File: config.mk
export PLATFORM = asap7
export DESIGN_NAME = sqrt_iter
export DESIGN_NICKNAME = d
export VERILOG_FILES = /design/src/rtl/sqrt_iter.sv
export SDC_FILE = /design/constraint.sdc
export NUM_CORES = 1
export LEC_CHECK = 0
export ABC_AREA = 1
export BUFFER_PORTS_ARGS = -buffer_cell BUFx4_ASAP7_75t_R
export CAP_MARGIN = 20
export CORE_ASPECT_RATIO = 1.75
export CORE_UTILIZATION = 61
export CORNER = WC
export DETAILED_ROUTE_END_ITERATION = 12
export PLACE_DENSITY_LB_ADDON = 0.2
export SETUP_SLACK_MARGIN = 50.0
export SYNTH_ARGS = -nofsm -noshare
export SYNTH_HDL_FRONTEND = slang
export SYNTH_SLANG_ARGS = --single-unit
File: constraint.sdc
# times in ps, capacitances in fF
create_clock -name clk_i -period 769 [get_ports clk_i]
set_input_delay 153.8 -clock clk_i [delete_from_list [all_inputs] [get_ports clk_i]]
set_output_delay 153.8 -clock clk_i [all_outputs]
set_load 1 [all_outputs]
File: src/rtl/sqrt_iter.sv
// Iterative unsigned square root: restoring digit-by-digit, one root bit per clock,
// fixed-point result with FRAC_W fraction bits, optional round-half-up on a guard bit.
module sqrt_iter #(
  parameter int  IN_W   = 16,
  parameter int  FRAC_W = 4,
  localparam int OUT_W  = IN_W/2 + FRAC_W
) (
  input  logic             clk_i,
  input  logic             rst_i,
  input  logic             in_valid_i,
  input  logic [IN_W-1:0]  in_i,
  input  logic             rnd_i,
  output logic             in_ready_o,
  output logic             out_valid_o,
  input  logic             out_ready_i,
  output logic [OUT_W-1:0] out_o,
  output logic             exact_o,
  output logic             sat_o
);

  localparam int N     = OUT_W + 1;
  localparam int RAD_W = 2*N;
  localparam int REM_W = 2*N + 2;
  localparam int CNT_W = $clog2(N);

  typedef enum logic [1:0] {IDLE, CALC, DONE} state_t;

  state_t             state_q, state_d;
  logic [RAD_W-1:0]   rad_q, rad_d;
  logic [REM_W-1:0]   rem_q, rem_d;
  logic [N-1:0]       root_q, root_d;
  logic [CNT_W-1:0]   cnt_q, cnt_d;
  logic               rnd_q, rnd_d;
  logic [OUT_W-1:0]   out_q, out_d;
  logic               exact_q, exact_d;
  logic               sat_q, sat_d;

  logic [REM_W-1:0]   rem_sh, trial, rem_nx;
  logic [N-1:0]       root_nx;
  logic               ge;
  logic [OUT_W:0]     sum;
  logic               accept;

  assign accept      = (state_q == IDLE) && in_valid_i;
  assign in_ready_o  = (state_q == IDLE);
  assign out_valid_o = (state_q == DONE);
  assign out_o       = out_q;
  assign exact_o     = exact_q;
  assign sat_o       = sat_q;

  // One restoring step: bring down two radicand bits, try (root<<2)|1.
  always_comb begin
    rem_sh  = (rem_q << 2) | REM_W'(rad_q[RAD_W-1 -: 2]);
    trial   = {{(REM_W-N-2){1'b0}}, root_q, 2'b01};
    ge      = (rem_sh >= trial);
    rem_nx  = ge ? (rem_sh - trial) : rem_sh;
    root_nx = {root_q[N-2:0], ge};
    sum     = {1'b0, root_nx[N-1:1]} + (OUT_W+1)'(rnd_q & root_nx[0]);
  end

  always_comb begin
    state_d = state_q;
    case (state_q)
      IDLE:    if (in_valid_i)     state_d = CALC;
      CALC:    if (cnt_q == '0)    state_d = DONE;
      DONE:    if (out_ready_i)    state_d = IDLE;
      default:                     state_d = IDLE;
    endcase
  end

  always_comb begin
    rad_d   = rad_q;
    rem_d   = rem_q;
    root_d  = root_q;
    cnt_d   = cnt_q;
    rnd_d   = rnd_q;
    out_d   = out_q;
    exact_d = exact_q;
    sat_d   = sat_q;
    if (accept) begin
      rad_d  = RAD_W'(in_i) << (2*FRAC_W + 2);
      rem_d  = '0;
      root_d = '0;
      cnt_d  = CNT_W'(N-1);
      rnd_d  = rnd_i;
    end else if (state_q == CALC) begin
      rad_d  = {rad_q[RAD_W-3:0], 2'b00};
      rem_d  = rem_nx;
      root_d = root_nx;
      cnt_d  = cnt_q - 1'b1;
      if (cnt_q == '0) begin
        // sum carries out only when q is all ones and the guard rounds it up
        sat_d   = sum[OUT_W];
        out_d   = sum[OUT_W] ? '1 : sum[OUT_W-1:0];
        exact_d = (rem_nx == '0) && !root_nx[0];
      end
    end
  end

  always_ff @(posedge clk_i) begin
    if (rst_i) begin
      state_q <= IDLE;
      out_q   <= '0;
      exact_q <= 1'b0;
      sat_q   <= 1'b0;
    end else begin
      state_q <= state_d;
      out_q   <= out_d;
      exact_q <= exact_d;
      sat_q   <= sat_d;
    end
  end

  // Datapath is fully reloaded on every accept, so it carries no reset.
  always_ff @(posedge clk_i) begin
    rad_q  <= rad_d;
    rem_q  <= rem_d;
    root_q <= root_d;
    cnt_q  <= cnt_d;
    rnd_q  <= rnd_d;
  end

endmodule
After elaboration in Yosys (flattened, before gate mapping)
Cells that the tools add are included.
{ "word_totals": {"elab_cells": 38, "memories": 0, "output_inout_bits": 16, "romBits": 0, "latch_bits": 0, "mem_bits_rw": 0, "regBits": 76} }
{ "classes": {"n_lt_le_gt_ge": 1, "n_reduce_logical": 9, "muxes": 8, "mul": 0, "n_shift": 0, "eq_ne": 5, "bitwise_logic": 3, "addsub": 3, "div_mod_pow": 0} }
{ "op_table": {"columns": ["operator", "count"], "rows": [
  ["two-way mux 26 bit", 2],
  ["greater-or-equal comparator 28 x 15 -> 1 bit", 1],
  ["logical NOT 28 bit", 1],
  ["two-way mux 28 bit", 1],
  ["bitwise OR 28 x 2 -> 28 bit", 1],
  ["subtractor 28 x 15 -> 28 bit", 1],
  ["adder 12 x 1 -> 13 bit", 1],
  ["two-way mux 12 bit", 1],
  ["two-way mux 2 bit", 3],
  ["one-hot mux 2 bit (3 select lines)", 1],
  ["AND reduction 3 bit", 2],
  ["logical NOT 4 bit", 1],
  ["!= test 2 bit, second input constant", 2],
  ["subtractor 4 x 1 -> 4 bit, second input constant", 1],
  ["equality test 2 x 1 -> 1 bit, second input constant", 1],
  ["equality test 2 bit, second input constant", 1],
  ["logical AND 1 bit", 2],
  ["logical NOT 2 bit", 1],
  ["!= test 2 x 1 -> 1 bit, second input constant", 1],
  ["nonzero test 2 bit", 1],
  ["AND 1 bit", 1],
  ["logical NOT 1 bit", 1],
  ["inverter 1 bit", 1]
]} }

Depth between registers and ports, before layout
Gate-level depths: netlist of the first run.
{ "depth": {"depth_word": 5, "ltp_mapped": 18, "depth_no_buf": 17} }

Worst setup path after synthesis of the first run
Ideal clock, no wire load.
{ "synth_timing": {"kind": "register -> register", "startpoint": "reg rem_q[12]", "endpoint": "reg out_q[0] (netlist: out_o[0])", "setup_slack_ps": 157.7, "stages_incl_launch_ff": 16, "synth_period_minus_slack_ps": 611.3, "required_ps": 740.4, "t_arrival_ps": 582.7, "path_cell_list": "DFFHQNx1 > INVx2 > NOR2x1 > INVx1 > NAND2x1 > INVx1 > NAND2x1 > NOR2x1 > NOR2x2 > NAND2x2 > AND4x2 > NAND3x2 > NOR2x2 > NAND2x2 > INVx3 > OA21x2"} }
{ "synth_via": {"elab_chain_len": 5} }
{ "synth_lines": {"columns": ["element", "line", "text"], "rows": [
  ["from (decl)", "30", "logic [REM_W-1:0] rem_q, rem_d;"],
  ["from (signal assigned)", "117", "rem_q <= rem_d;"],
  ["bitwise OR 28 x 2 -> 28 bit", "53", "rem_sh = (rem_q << 2) | REM_W'(rad_q[RAD_W-1 -: 2]);"],
  ["greater-or-equal comparator 28 x 15 -> 1 bit", "55", "ge = (rem_sh >= trial);"],
  ["AND 1 bit", "58", "sum = {1'b0, root_nx[N-1:1]} + (OUT_W+1)'(rnd_q & root_nx[0]);"],
  ["adder 12 x 1 -> 13 bit", "58", null],
  ["two-way mux 12 bit", "94", "out_d = sum[OUT_W] ? '1 : sum[OUT_W-1:0];"],
  ["to (signal assigned)", "108", "out_q <= out_d;"],
  ["to (decl)", "34", "logic [OUT_W-1:0] out_q, out_d;"]
]} }
No other way between the ends.
A chain may end at the register's enable or synchronous reset.

Worst setup path in the final report of the first run
{ "layout_timing": {"startpoint": "reg rem_q[14]", "endpoint": "reg exact_q (netlist: exact_o)"} }
{ "layout_via": {"elab_chain_len": 5} }
{ "layout_lines": {"columns": ["element", "line", "text"], "rows": [
  ["bitwise OR 28 x 2 -> 28 bit *", "53", null],
  ["subtractor 28 x 15 -> 28 bit / greater-or-equal comparator 28 x 15 -> 1 bit (equally long branches)", "56, 55", null],
  ["two-way mux 28 bit", "56", "rem_nx = ge ? (rem_sh - trial) : rem_sh;"],
  ["logical NOT 28 bit", "95", "exact_d = (rem_nx == '0) && !root_nx[0];"],
  ["logical AND 1 bit *", "95", null],
  ["to (signal assigned)", "109", "exact_q <= exact_d;"],
  ["to (decl)", "35", "logic exact_q, exact_d;"]
]} }
Every way passes the cells marked *; elsewhere a longest branch is shown, timed or not.

==> results.py, run 1 <==
metrics = {
    "grt": {
        "overflow": 0,
        "track_usage_pct": 10.25,
        "grt_pass1_wl_mm": 2.296,
        "first_global_vias": 4890,
        "grt_max_degree": 44,
    },
    "placed_design": {
        "place_congestion": 0.5763,
        "port_buffers": 36,
        "post-place-ws_ps": 93.52,
        "placedCellCount": 718,
        "dp_hpwl_mm": 1.120,
        "placed_area_um2": 77.84,
    },
    "power_and_ir_drop": {
        "p_seq_share_pct": 27.6,
        "sw_frac_of_total_pct": 46.45,
        "p_sw_uw": 243.7,
        "p_leak_uw": 0.9042,
        "clkPwrFrac_pct": 11.0,
        "p_per_area_nw_per_um2": 6586,
        "p_int_uw": 280.0,
        "combPwrFrac_pct": 61.4,
        "ir_worst_vdd_v": 0.001508,
    },
    "yosys": {
        "yosysTopAreaCell": "DFFHQNx1",
        "syn_area_per_cell_um2": 0.1198,
        "yosysUniqueCellTypes": 35,
        "synthArstFlopShare_pct": 0,
        "synth_nets": 651,
        "yosys.cell_count.top_type": "INVx1",
        "synthTopCellsByArea": "DFFHQNx1 (29%), NOR2x1 (6.6%), NAND2x1 (6.0%)",
        "synth_fa_ha_area_share_pct": 0.4451,
        "ys_ff_latch": 76,
        "yosys-top-cells-count": "INVx1 (92), DFFHQNx1 (76), NOR2x1 (57)",
        "synth-simple-area-share_pct": 25.51,
        "synth_xor_area_share_pct": 6.658,
        "synth-main-ff-cell": "DFFHQNx1",
        "synth_compound_area_share_pct": 25.99,
        "yosysSeqAreaShare_pct": 29.42,
        "synth_comb_area_leader": "compound AO/OA/AOI/OAI gates",
        "ys_warn_count": 1,
        "netlist_instances": 629,
        "synth_area_um2": 75.34,
        "yosys.area.top_type_share_pct": 29.42,
    },
    "worst_hold_path": {
        "holdPathStages": 2,
        "worstHoldStart": "rst_i",
        "min_to": "out_o[5]",
        "hp-class": "primary input to flop",
    },
    "clocking": {
        "cts_root_buf": "BUFx4",
        "cts_tree": "built",
        "cts_made_buffers": 9,
        "cts_setup_buffers": 0,
        "clkSinkCount": 76,
        "cts.clk_slew.worst_paths_ps": 41,
        "clockBufferDepth": 2,
        "worstSkewPairLatency_ps": 95,
        "hold_buffers": 0,
        "cts-htree-levels": 3,
        "ctsResizeCount": 0,
    },
    "floorplanning": {
        "die_area_um2": 173.7,
        "die_x_um": 10.40,
        "coreArea_um2": 122.0,
        "start_util_pct": 61.73,
        "rows": 54,
        "ios": 37,
        "dieHeight_um": 16.70,
    },
    "sta": {
        "drv_slew": 0,
        "timing.final.crit_share_pct": 88.64,
        "skew_ps": 7.595,
        "setup_slack_ps": 87.37,
        "fin_crit_ps": 681.6,
        "slew_headroom_pct": 21.98,
        "setup_tns_ps": 0,
        "rsz0062_at_grt": "no",
        "setup_viol": 0,
        "max_freq_mhz": 1467,
        "worst_pin_slew_ps": 249.7,
        "finalHoldViolations": 0,
    },
    "layout": {
        "drive_gt1_share_pct": 22.52,
        "fin_area_um2": 79.65,
        "num_antenna_cells": 0,
        "synthToLayoutAreaGrowth_pct": 5.728,
        "final_nets": 643,
        "instances_no_fill": 734,
    },
    "detailed_routing": {
        "wirelength_mm": 1.412,
        "drt_pass1_iterations": 4,
        "vias": 5059,
        "via_per_inst": 6.892,
        "drt-initial-drc-count": 94,
        "wl_per_cell_um": 1.924,
        "drc": 0,
        "ant_nets": 0,
    },
    "flow_run": {
        "cap_violations": 0,
    },
    "critical_path": {
        "crit_top_cell": "NAND3x1",
        "path_cells": "NAND2x2 -> NOR2x2 -> NAND3x1 -> NOR2x1 -> NAND2x1 -> NOR2x2 -> NAND2x2 -> BUFx6f -> INVx1 -> AO21x1 -> OAI21x1 -> NAND3x1 -> NOR2x1 -> NAND3x1 -> AOI21x1",
        "crit_type": "flop to flop",
        "critPathBufInv": 2,
        "critical_path.max_fanout": 17,
        "slowest_delay_ps": 125,
        "r2r_slack_ps": 87,
        "reg2reg_to": "exact_o",
        "r2r_start": "rem_q[14]",
        "reg2reg_depth": 15,
        "critPathRequiredTime_ps": 840,
        "start_kind": "flop",
        "critical_path.top_delay_family": "simple AND/OR/NAND/NOR gates",
        "slowest_stage": "DFFHQNx1",
        "end_kind": "flop",
        "arrival_ps": 753,
    },
    "outcome": {
        "status": "finished clean",
    },
}
worst max path at each step:
stage,startpoint,slack [ps],to,depth (start not counted)
2_1_floorplan,rem_q[12],158,out_o[0],15
3_3_place_gp,root_q[9],103,sat_o,12
3_5_place_dp,root_q[11],94,out_o[0],12
4_1_cts,rem_q[12],90,out_o[0],15
5_1_grt,root_q[9],64,out_o[3],12
6_report,rem_q[14],87,exact_o,15
placed cells by master, fill, tap and decap left out, drive strengths merged:
| cell type | instances |
|---|---|
| OAI22 | 8 |
| XNOR2 | 10 |
| OA211 | 4 |
| OR3 | 9 |
| MAJ | 1 |
| AOI21 | 35 |
| AND4 | 2 |
| AO32 | 28 |
| NAND2 | 56 |
| AO221 | 15 |
| AND2 | 20 |
| NOR3 | 3 |
| DFFHQN | 76 |
| AO22 | 1 |
| AND3 | 23 |
| AO21 | 27 |
| AOI22 | 3 |
| CKINVDC | 1 |
| INV | 101 |
| NOR2 | 62 |
| XOR2 | 21 |
| OR4 | 1 |
| BUF | 51 |
| NAND3 | 18 |
| OA21 | 16 |
| OAI21 | 33 |
| FA | 1 |
kinds of logic after synthesis:
kind of cell | after synthesis
fa+ha+maj | 2
buf+inv | 156
compound gates | 170
xor+xnor | 31
flops | 76
simple gates | 194
sequential cells by signal, indices dropped and copies added (netlist names):
signal and flops:
out_o 12, exact_o 1, rnd_q 1, root_q 13
rad_q 16, state_q 2, sat_o 1, cnt_q 4
rem_q 26
per-layer routing:
metal	wire length (µm)	global-route usage, %	part of all wire, %	vias up
M1	-	-	-	2042
M2	460	19.56	33	2760
M3	804	23.82	57	227
M4	103	2.468	7.3	30
M5	43	3.322	3.0	0
M6	0	0	0	0
M7	0	0	0	-
area by class of cell:
type                            count  area (µm²)
Multi-Input combinational cell    397       44.15
Clock inverter                      6      0.7727
Inverter                           96       4.272
Clock buffer                       10       1.035
Timing Repair Buffer               41       4.112
Fill cell                         668       42.38
Sequential cell                    76       22.16
Tap cell                          108       3.149
per-stage QoR:
| stage | utilization, % | power (µW) | hold WS (ps) |
|---|---|---|---|
| floorplan | - | 441.8 | 86.38 |
| CTS | 65.27 | 524.6 | 86.83 |
| finish | 65.27 | 524.6 | 88.88 |
| global placement | 63.79 | 465.8 | 91.43 |
| detailed placement | 63.79 | 468.9 | 92.51 |
| global route | 65.27 | 544.1 | 83.89 |
worst reg2reg max path, delay by kind of cell (launching register included):
family | cells | stage delay [ps]
and+or+nand+nor | 10 | 342
DFF | 1 | 125
buffers and inverters | 2 | 97
AOI/OAI and AO/OA | 3 | 95
power groups by stage:
stage	Clock (µW)	Sequential [µW]	Combinational, µW
floorplan	0	144	297
global placement	0	148	317
detailed placement	0	149	320
CTS	58.5	145	321
global route	61.3	146	337
finish	57.9	145	322
Note: power is estimated with default switching activity, not from simulation.
==> run 2: changes to the inputs <==
CTS_CLUSTER_DIAMETER = 5   (was unset)
clock period = 720 ps   (was 769 ps; I/O delays follow)
==> run 2 against run 1 <==
Worst setup slack worse by 12 ps. Register-to-register slack lost 12 ps. Die area unchanged. Critical endpoint unchanged. Highest routed layer unchanged.
==> results.py, run 2 (synthesis gave the netlist of run 1 again) <==
metrics = {
    "outcome": {
        "status": "finished clean",
    },
    "power_and_ir_drop": {
        "ir_worst_vdd_v": 0.001784,
        "p_leak_uw": 0.9235,
        "p_per_area_nw_per_um2": 6996,
    },
    "sta": {
        "worst_pin_slew_ps": 251.4,
        "drv_slew": 0,
        "skew_ps": 7.439,
        "finalHoldViolations": 0,
        "setup_viol": 0,
        "whs_ps": 78.88,
        "fin_crit_ps": 644.7,
        "slew_headroom_pct": 21.45,
        "rsz0062_at_grt": "no",
        "max_freq_mhz": 1551,
        "timing.final.crit_share_pct": 89.54,
        "setup_tns_ps": 0,
    },
    "detailed_routing": {
        "wl_per_cell_um": 1.946,
        "wirelength_mm": 1.450,
        "drt_pass1_iterations": 4,
        "ant_nets": 0,
        "vias": 5183,
        "drt-initial-drc-count": 100,
        "drc": 0,
        "wl_m4_um": 116,
        "via_per_inst": 6.957,
        "wl_m2_um": 483,
        "wl_m3_um": 815,
    },
    "grt": {
        "first_global_vias": 4869,
        "overflow": 0,
        "track_usage_pct": 10.20,
        "grt_pass1_wl_mm": 2.281,
        "grt_max_degree": 27,
    },
    "floorplanning": {
        "dieHeight_um": 16.70,
        "die_area_um2": 173.7,
        "die_x_um": 10.40,
        "start_util_pct": 61.73,
        "ios": 37,
        "rows": 54,
        "coreArea_um2": 122.0,
    },
    "layout": {
        "drive_gt1_share_pct": 24.33,
        "final_nets": 654,
        "final_common_cell": "INVx1",
        "num_antenna_cells": 0,
        "layout_common_cells": "INVx1 (92), DFFHQNx1 (74), NOR2x1 (57), NAND2x1 (52), BUFx4 (45)",
        "reg_top3": "rem_q x26, rad_q x16, root_q x13",
        "max_flop_register": "rem_q",
        "synthToLayoutAreaGrowth_pct": 7.993,
        "largest_reg_flops": 26,
    },
    "clocking": {
        "cts-htree-levels": 3,
        "cts_made_buffers": 9,
        "cts_tree": "built",
        "worstSkewPairLatency_ps": 96,
        "cts_root_buf": "BUFx4",
        "clockBufferDepth": 2,
        "clkSinkCount": 76,
        "cts.clk_slew.worst_paths_ps": 45,
    },
    "worst_hold_path": {
        "hp-class": "primary input to flop",
    },
    "critical_path": {
        "critPathRequiredTime_ps": 800,
        "critical_path.max_fanout": 25,
        "crit_type": "flop to flop",
        "r2r_slack_ps": 75,
        "path_cells": "NAND2x2 -> NOR2x2 -> NAND3x1 -> NOR2x1 -> NAND2x1 -> NOR2x2 -> NAND2x2 -> BUFx6f -> INVx1 -> AO21x1 -> OAI21x1 -> NAND3x1 -> NOR2x1 -> NAND3x1 -> AOI21x1",
        "critical_path.top_delay_family": "simple AND/OR/NAND/NOR gates",
        "slowest_delay_ps": 125,
        "arrival_ps": 724,
        "crit_top_cell": "NAND3x1",
        "slowest_stage": "DFFHQNx1",
        "critPathBufInv": 2,
        "start_kind": "flop",
        "end_kind": "flop",
    },
    "flow_run": {
        "cap_violations": 0,
    },
    "placed_design": {
        "dp_hpwl_mm": 1.124,
        "port_buffers": 36,
        "place_congestion": 0.5995,
    },
}
-- run 2: cell count changes in the layout (fill, tap and decap cells not counted), sizes merged --
cell	before	now
BUF	51	61
CKINVDC	1	4
INV	101	99
-- run 2: report_power, final --
| group | internal (µW) | switching, µW | leakage (µW) | total, µW |
|---|---|---|---|---|
| clock network | 23.8 | 42.8 | 0.0287 | 66.7 |
| logic | 146 | 202 | 0.683 | 349 |
| registers | 133 | 20.8 | 0.212 | 153 |
-- run 2: routing by layer --
| metal | vias up | global-route usage [%] | share of wire (%) |
|---|---|---|---|
| M7 | - | 0 | 0 |
| M6 | 0 | 0 | 0 |
| M5 | 0 | 2.644 | 2.3 |
| M4 | 30 | 2.284 | 8.0 |
| M3 | 245 | 24.06 | 56 |
| M2 | 2845 | 19.82 | 33 |
| M1 | 2063 | - | - |
-- run 2: what timing repair did --
action	CTS	global route
hold buffers	0	0
endpoints found under the hold margin	0	0
setup endpoints to repair	0	4
setup buffers	0	10
gates resized for setup	0	4
-- run 2: final cells by class --
class / instances / area (µm²)
Clock inverter: 7 / 1.618
Fill cell: 643 / 40.68
Clock buffer: 9 / 0.9185
Timing Repair Buffer: 52 / 4.928
Sequential cell: 76 / 22.19
Multi-Input combinational cell: 397 / 44.28
Inverter: 96 / 4.272
Tap cell: 108 / 3.149
-- run 2: worst paths after layout --
kind	start	end	depth (start not counted)
setup / recovery	rem_q[14]	exact_o	15
hold / removal	rst_i	exact_o	2
setup reg to reg	rem_q[14]	exact_o	15
hold reg to reg	rem_q[12]	rem_q[12]	1
-- run 2: per-stage QoR --
stage	setup slack (ps)	cells	utilization (%)	cell area, µm²	power (µW)
6_report	75.30	745	66.67	81.36	569.2
5_1_grt	59.10	745	66.67	81.36	588.8
4_1_cts	55.67	735	65.90	80.42	562.1
3_5_place_dp	61.87	719	63.82	77.89	497.7
3_3_place_gp	71.82	719	63.82	77.89	494.5
2_1_floorplan	108.7	629	-	75.33	471.8
==> run 3: changes to the inputs <==
MAX_ROUTING_LAYER = M5   (was unset)
==> run 3 against run 2 <==
Worst setup slack worse by 7.6 ps. Register-to-register slack lost 8 ps. Wire length down 1.7%. Via count is 2.2% lower. Highest routed layer unchanged. Critical path type unchanged. Utilization is 1.0 points lower. Sequential share of layout area rose by 0.43 points.
==> results.py, run 3 (synthesis gave the netlist of run 1 again) <==
metrics = {
    "sta": {
        "setup_viol": 0,
        "setup_tns_ps": 0,
        "max_freq_mhz": 1533,
        "timing.final.crit_share_pct": 90.60,
        "finalHoldViolations": 0,
        "drv_slew": 0,
        "worst_pin_slew_ps": 253.7,
        "fin_crit_ps": 652.3,
        "rsz0062_at_grt": "no",
        "slew_headroom_pct": 20.71,
        "setup_slack_ps": 67.68,
        "skew_ps": 6.631,
    },
    "worst_hold_path": {
        "hp-class": "primary input to flop",
        "min_to": "out_o[5]",
        "worstHoldStart": "rst_i",
        "holdPathStages": 2,
    },
    "layout": {
        "instances_no_fill": 738,
        "reg_top3": "rem_q x26, rad_q x16, root_q x13",
        "largest_reg_flops": 26,
        "num_antenna_cells": 0,
        "drive_gt1_share_pct": 23.49,
        "synthToLayoutAreaGrowth_pct": 6.328,
        "final_common_cell": "INVx1",
        "final_nets": 647,
        "layout_common_cells": "INVx1 (92), DFFHQNx1 (74), NOR2x1 (57), NAND2x1 (52), BUFx4 (45)",
        "max_flop_register": "rem_q",
    },
    "placed_design": {
        "dp_hpwl_mm": 1.128,
        "port_buffers": 36,
        "place_congestion": 0.6532,
        "placedCellCount": 719,
        "post-place-ws_ps": 62.51,
    },
    "critical_path": {
        "arrival_ps": 724,
        "end_kind": "flop",
        "critical_path.top_delay_family": "simple AND/OR/NAND/NOR gates",
        "reg2reg_to": "exact_o",
        "slowest_stage": "DFFHQNx1",
        "crit_type": "flop to flop",
        "start_kind": "flop",
        "critPathRequiredTime_ps": 792,
        "path_cells": "INVx2 -> NOR2x1 -> INVx1 -> NAND2x1 -> INVx1 -> NAND2x1 -> NOR2x1 -> NOR2x2 -> NAND2x2 -> BUFx6f -> NAND2x1 -> NOR2x1 -> NAND3x1 -> NAND3x1 -> NOR2x1 -> NAND3x1 -> AOI21x1",
        "crit_top_cell": "NOR2x1",
        "reg2reg_depth": 17,
        "r2r_slack_ps": 68,
        "critical_path.max_fanout": 25,
        "r2r_start": "rem_q[12]",
        "slowest_delay_ps": 106,
        "critPathBufInv": 4,
    },
    "clocking": {
        "clkSinkCount": 76,
        "cts_made_buffers": 9,
        "cts_root_buf": "BUFx4",
        "worstSkewPairLatency_ps": 93,
        "cts.clk_slew.worst_paths_ps": 40,
        "clockBufferDepth": 2,
        "cts-htree-levels": 3,
        "cts_tree": "built",
    },
    "outcome": {
        "status": "finished clean",
    },
    "detailed_routing": {
        "drc": 0,
        "wirelength_mm": 1.426,
        "drt_pass1_iterations": 4,
        "vias": 5071,
        "ant_nets": 0,
        "via_per_inst": 6.871,
        "wl_per_cell_um": 1.932,
        "drt-initial-drc-count": 124,
    },
    "grt": {
        "track_usage_pct": 13.25,
        "overflow": 0,
        "first_global_vias": 4980,
        "grt_pass1_wl_mm": 2.311,
        "grt_max_degree": 27,
    },
    "floorplanning": {
        "die_x_um": 10.40,
        "ios": 37,
        "die_area_um2": 173.7,
        "start_util_pct": 61.73,
        "rows": 54,
        "coreArea_um2": 122.0,
        "dieHeight_um": 16.70,
    },
    "flow_run": {
        "cap_violations": 0,
    },
    "power_and_ir_drop": {
        "p_leak_uw": 0.9109,
        "p_per_area_nw_per_um2": 7029,
        "ir_worst_vdd_v": 0.002034,
    },
}
[run 3: what timing repair did]
action / 4_1_cts / 5_1_grt
gates resized for setup: 0 / 4
setup endpoints to repair: 0 / 3
setup buffers: 0 / 3
hold buffers: 0 / 0
[run 3: how the worst max path moves through the flow]
stage,startpoint,to,depth (start not counted)
finish,rem_q[12],exact_o,17
global route,rem_q[12],exact_o,17
CTS,root_q[9],exact_o,14
detailed placement,root_q[9],exact_o,14
global placement,root_q[9],exact_o,13
floorplan,rem_q[12],out_o[0],15
[run 3: area by class of cell]
cell class	count	area, µm²
fill	651	41.93
sequential	76	22.19
timing repair buffer	45	4.403
clock inverter	6	0.7727
inverter	96	4.272
tap	108	3.149
clock buffer	10	1.035
multi-input combinational	397	44.28
[run 3: routing by layer]
metal,up-vias,share of wire (%),track usage (%),wire (µm)
M7,-,0,-,0
M6,0,0,-,0
M5,0,2.2,2.340,32
M4,27,6.0,1.661,85
M3,216,57,23.92,809
M2,2779,35,20.64,499
M1,2049,-,-,-
[run 3: report_power, final]
| part | switching, µW | total (µW) | internal [µW] |
|---|---|---|---|
| Combinational | 202 | 347 | 145 |
| Sequential | 21.2 | 154 | 133 |
| Clock | 38.1 | 61.7 | 23.6 |
[run 3: stage by stage]
step	area, µm²	util, %	total power, µW	hold WS, ps
final	80.10	65.64	563.1	79.98
after global routing	80.10	65.64	582.7	77.96
after CTS	79.69	65.30	557.2	79.19
after detailed placement	77.89	63.82	497.5	89.90
after global placement	77.89	63.82	494.5	89.03
after floorplan	75.33	-	471.8	86.38
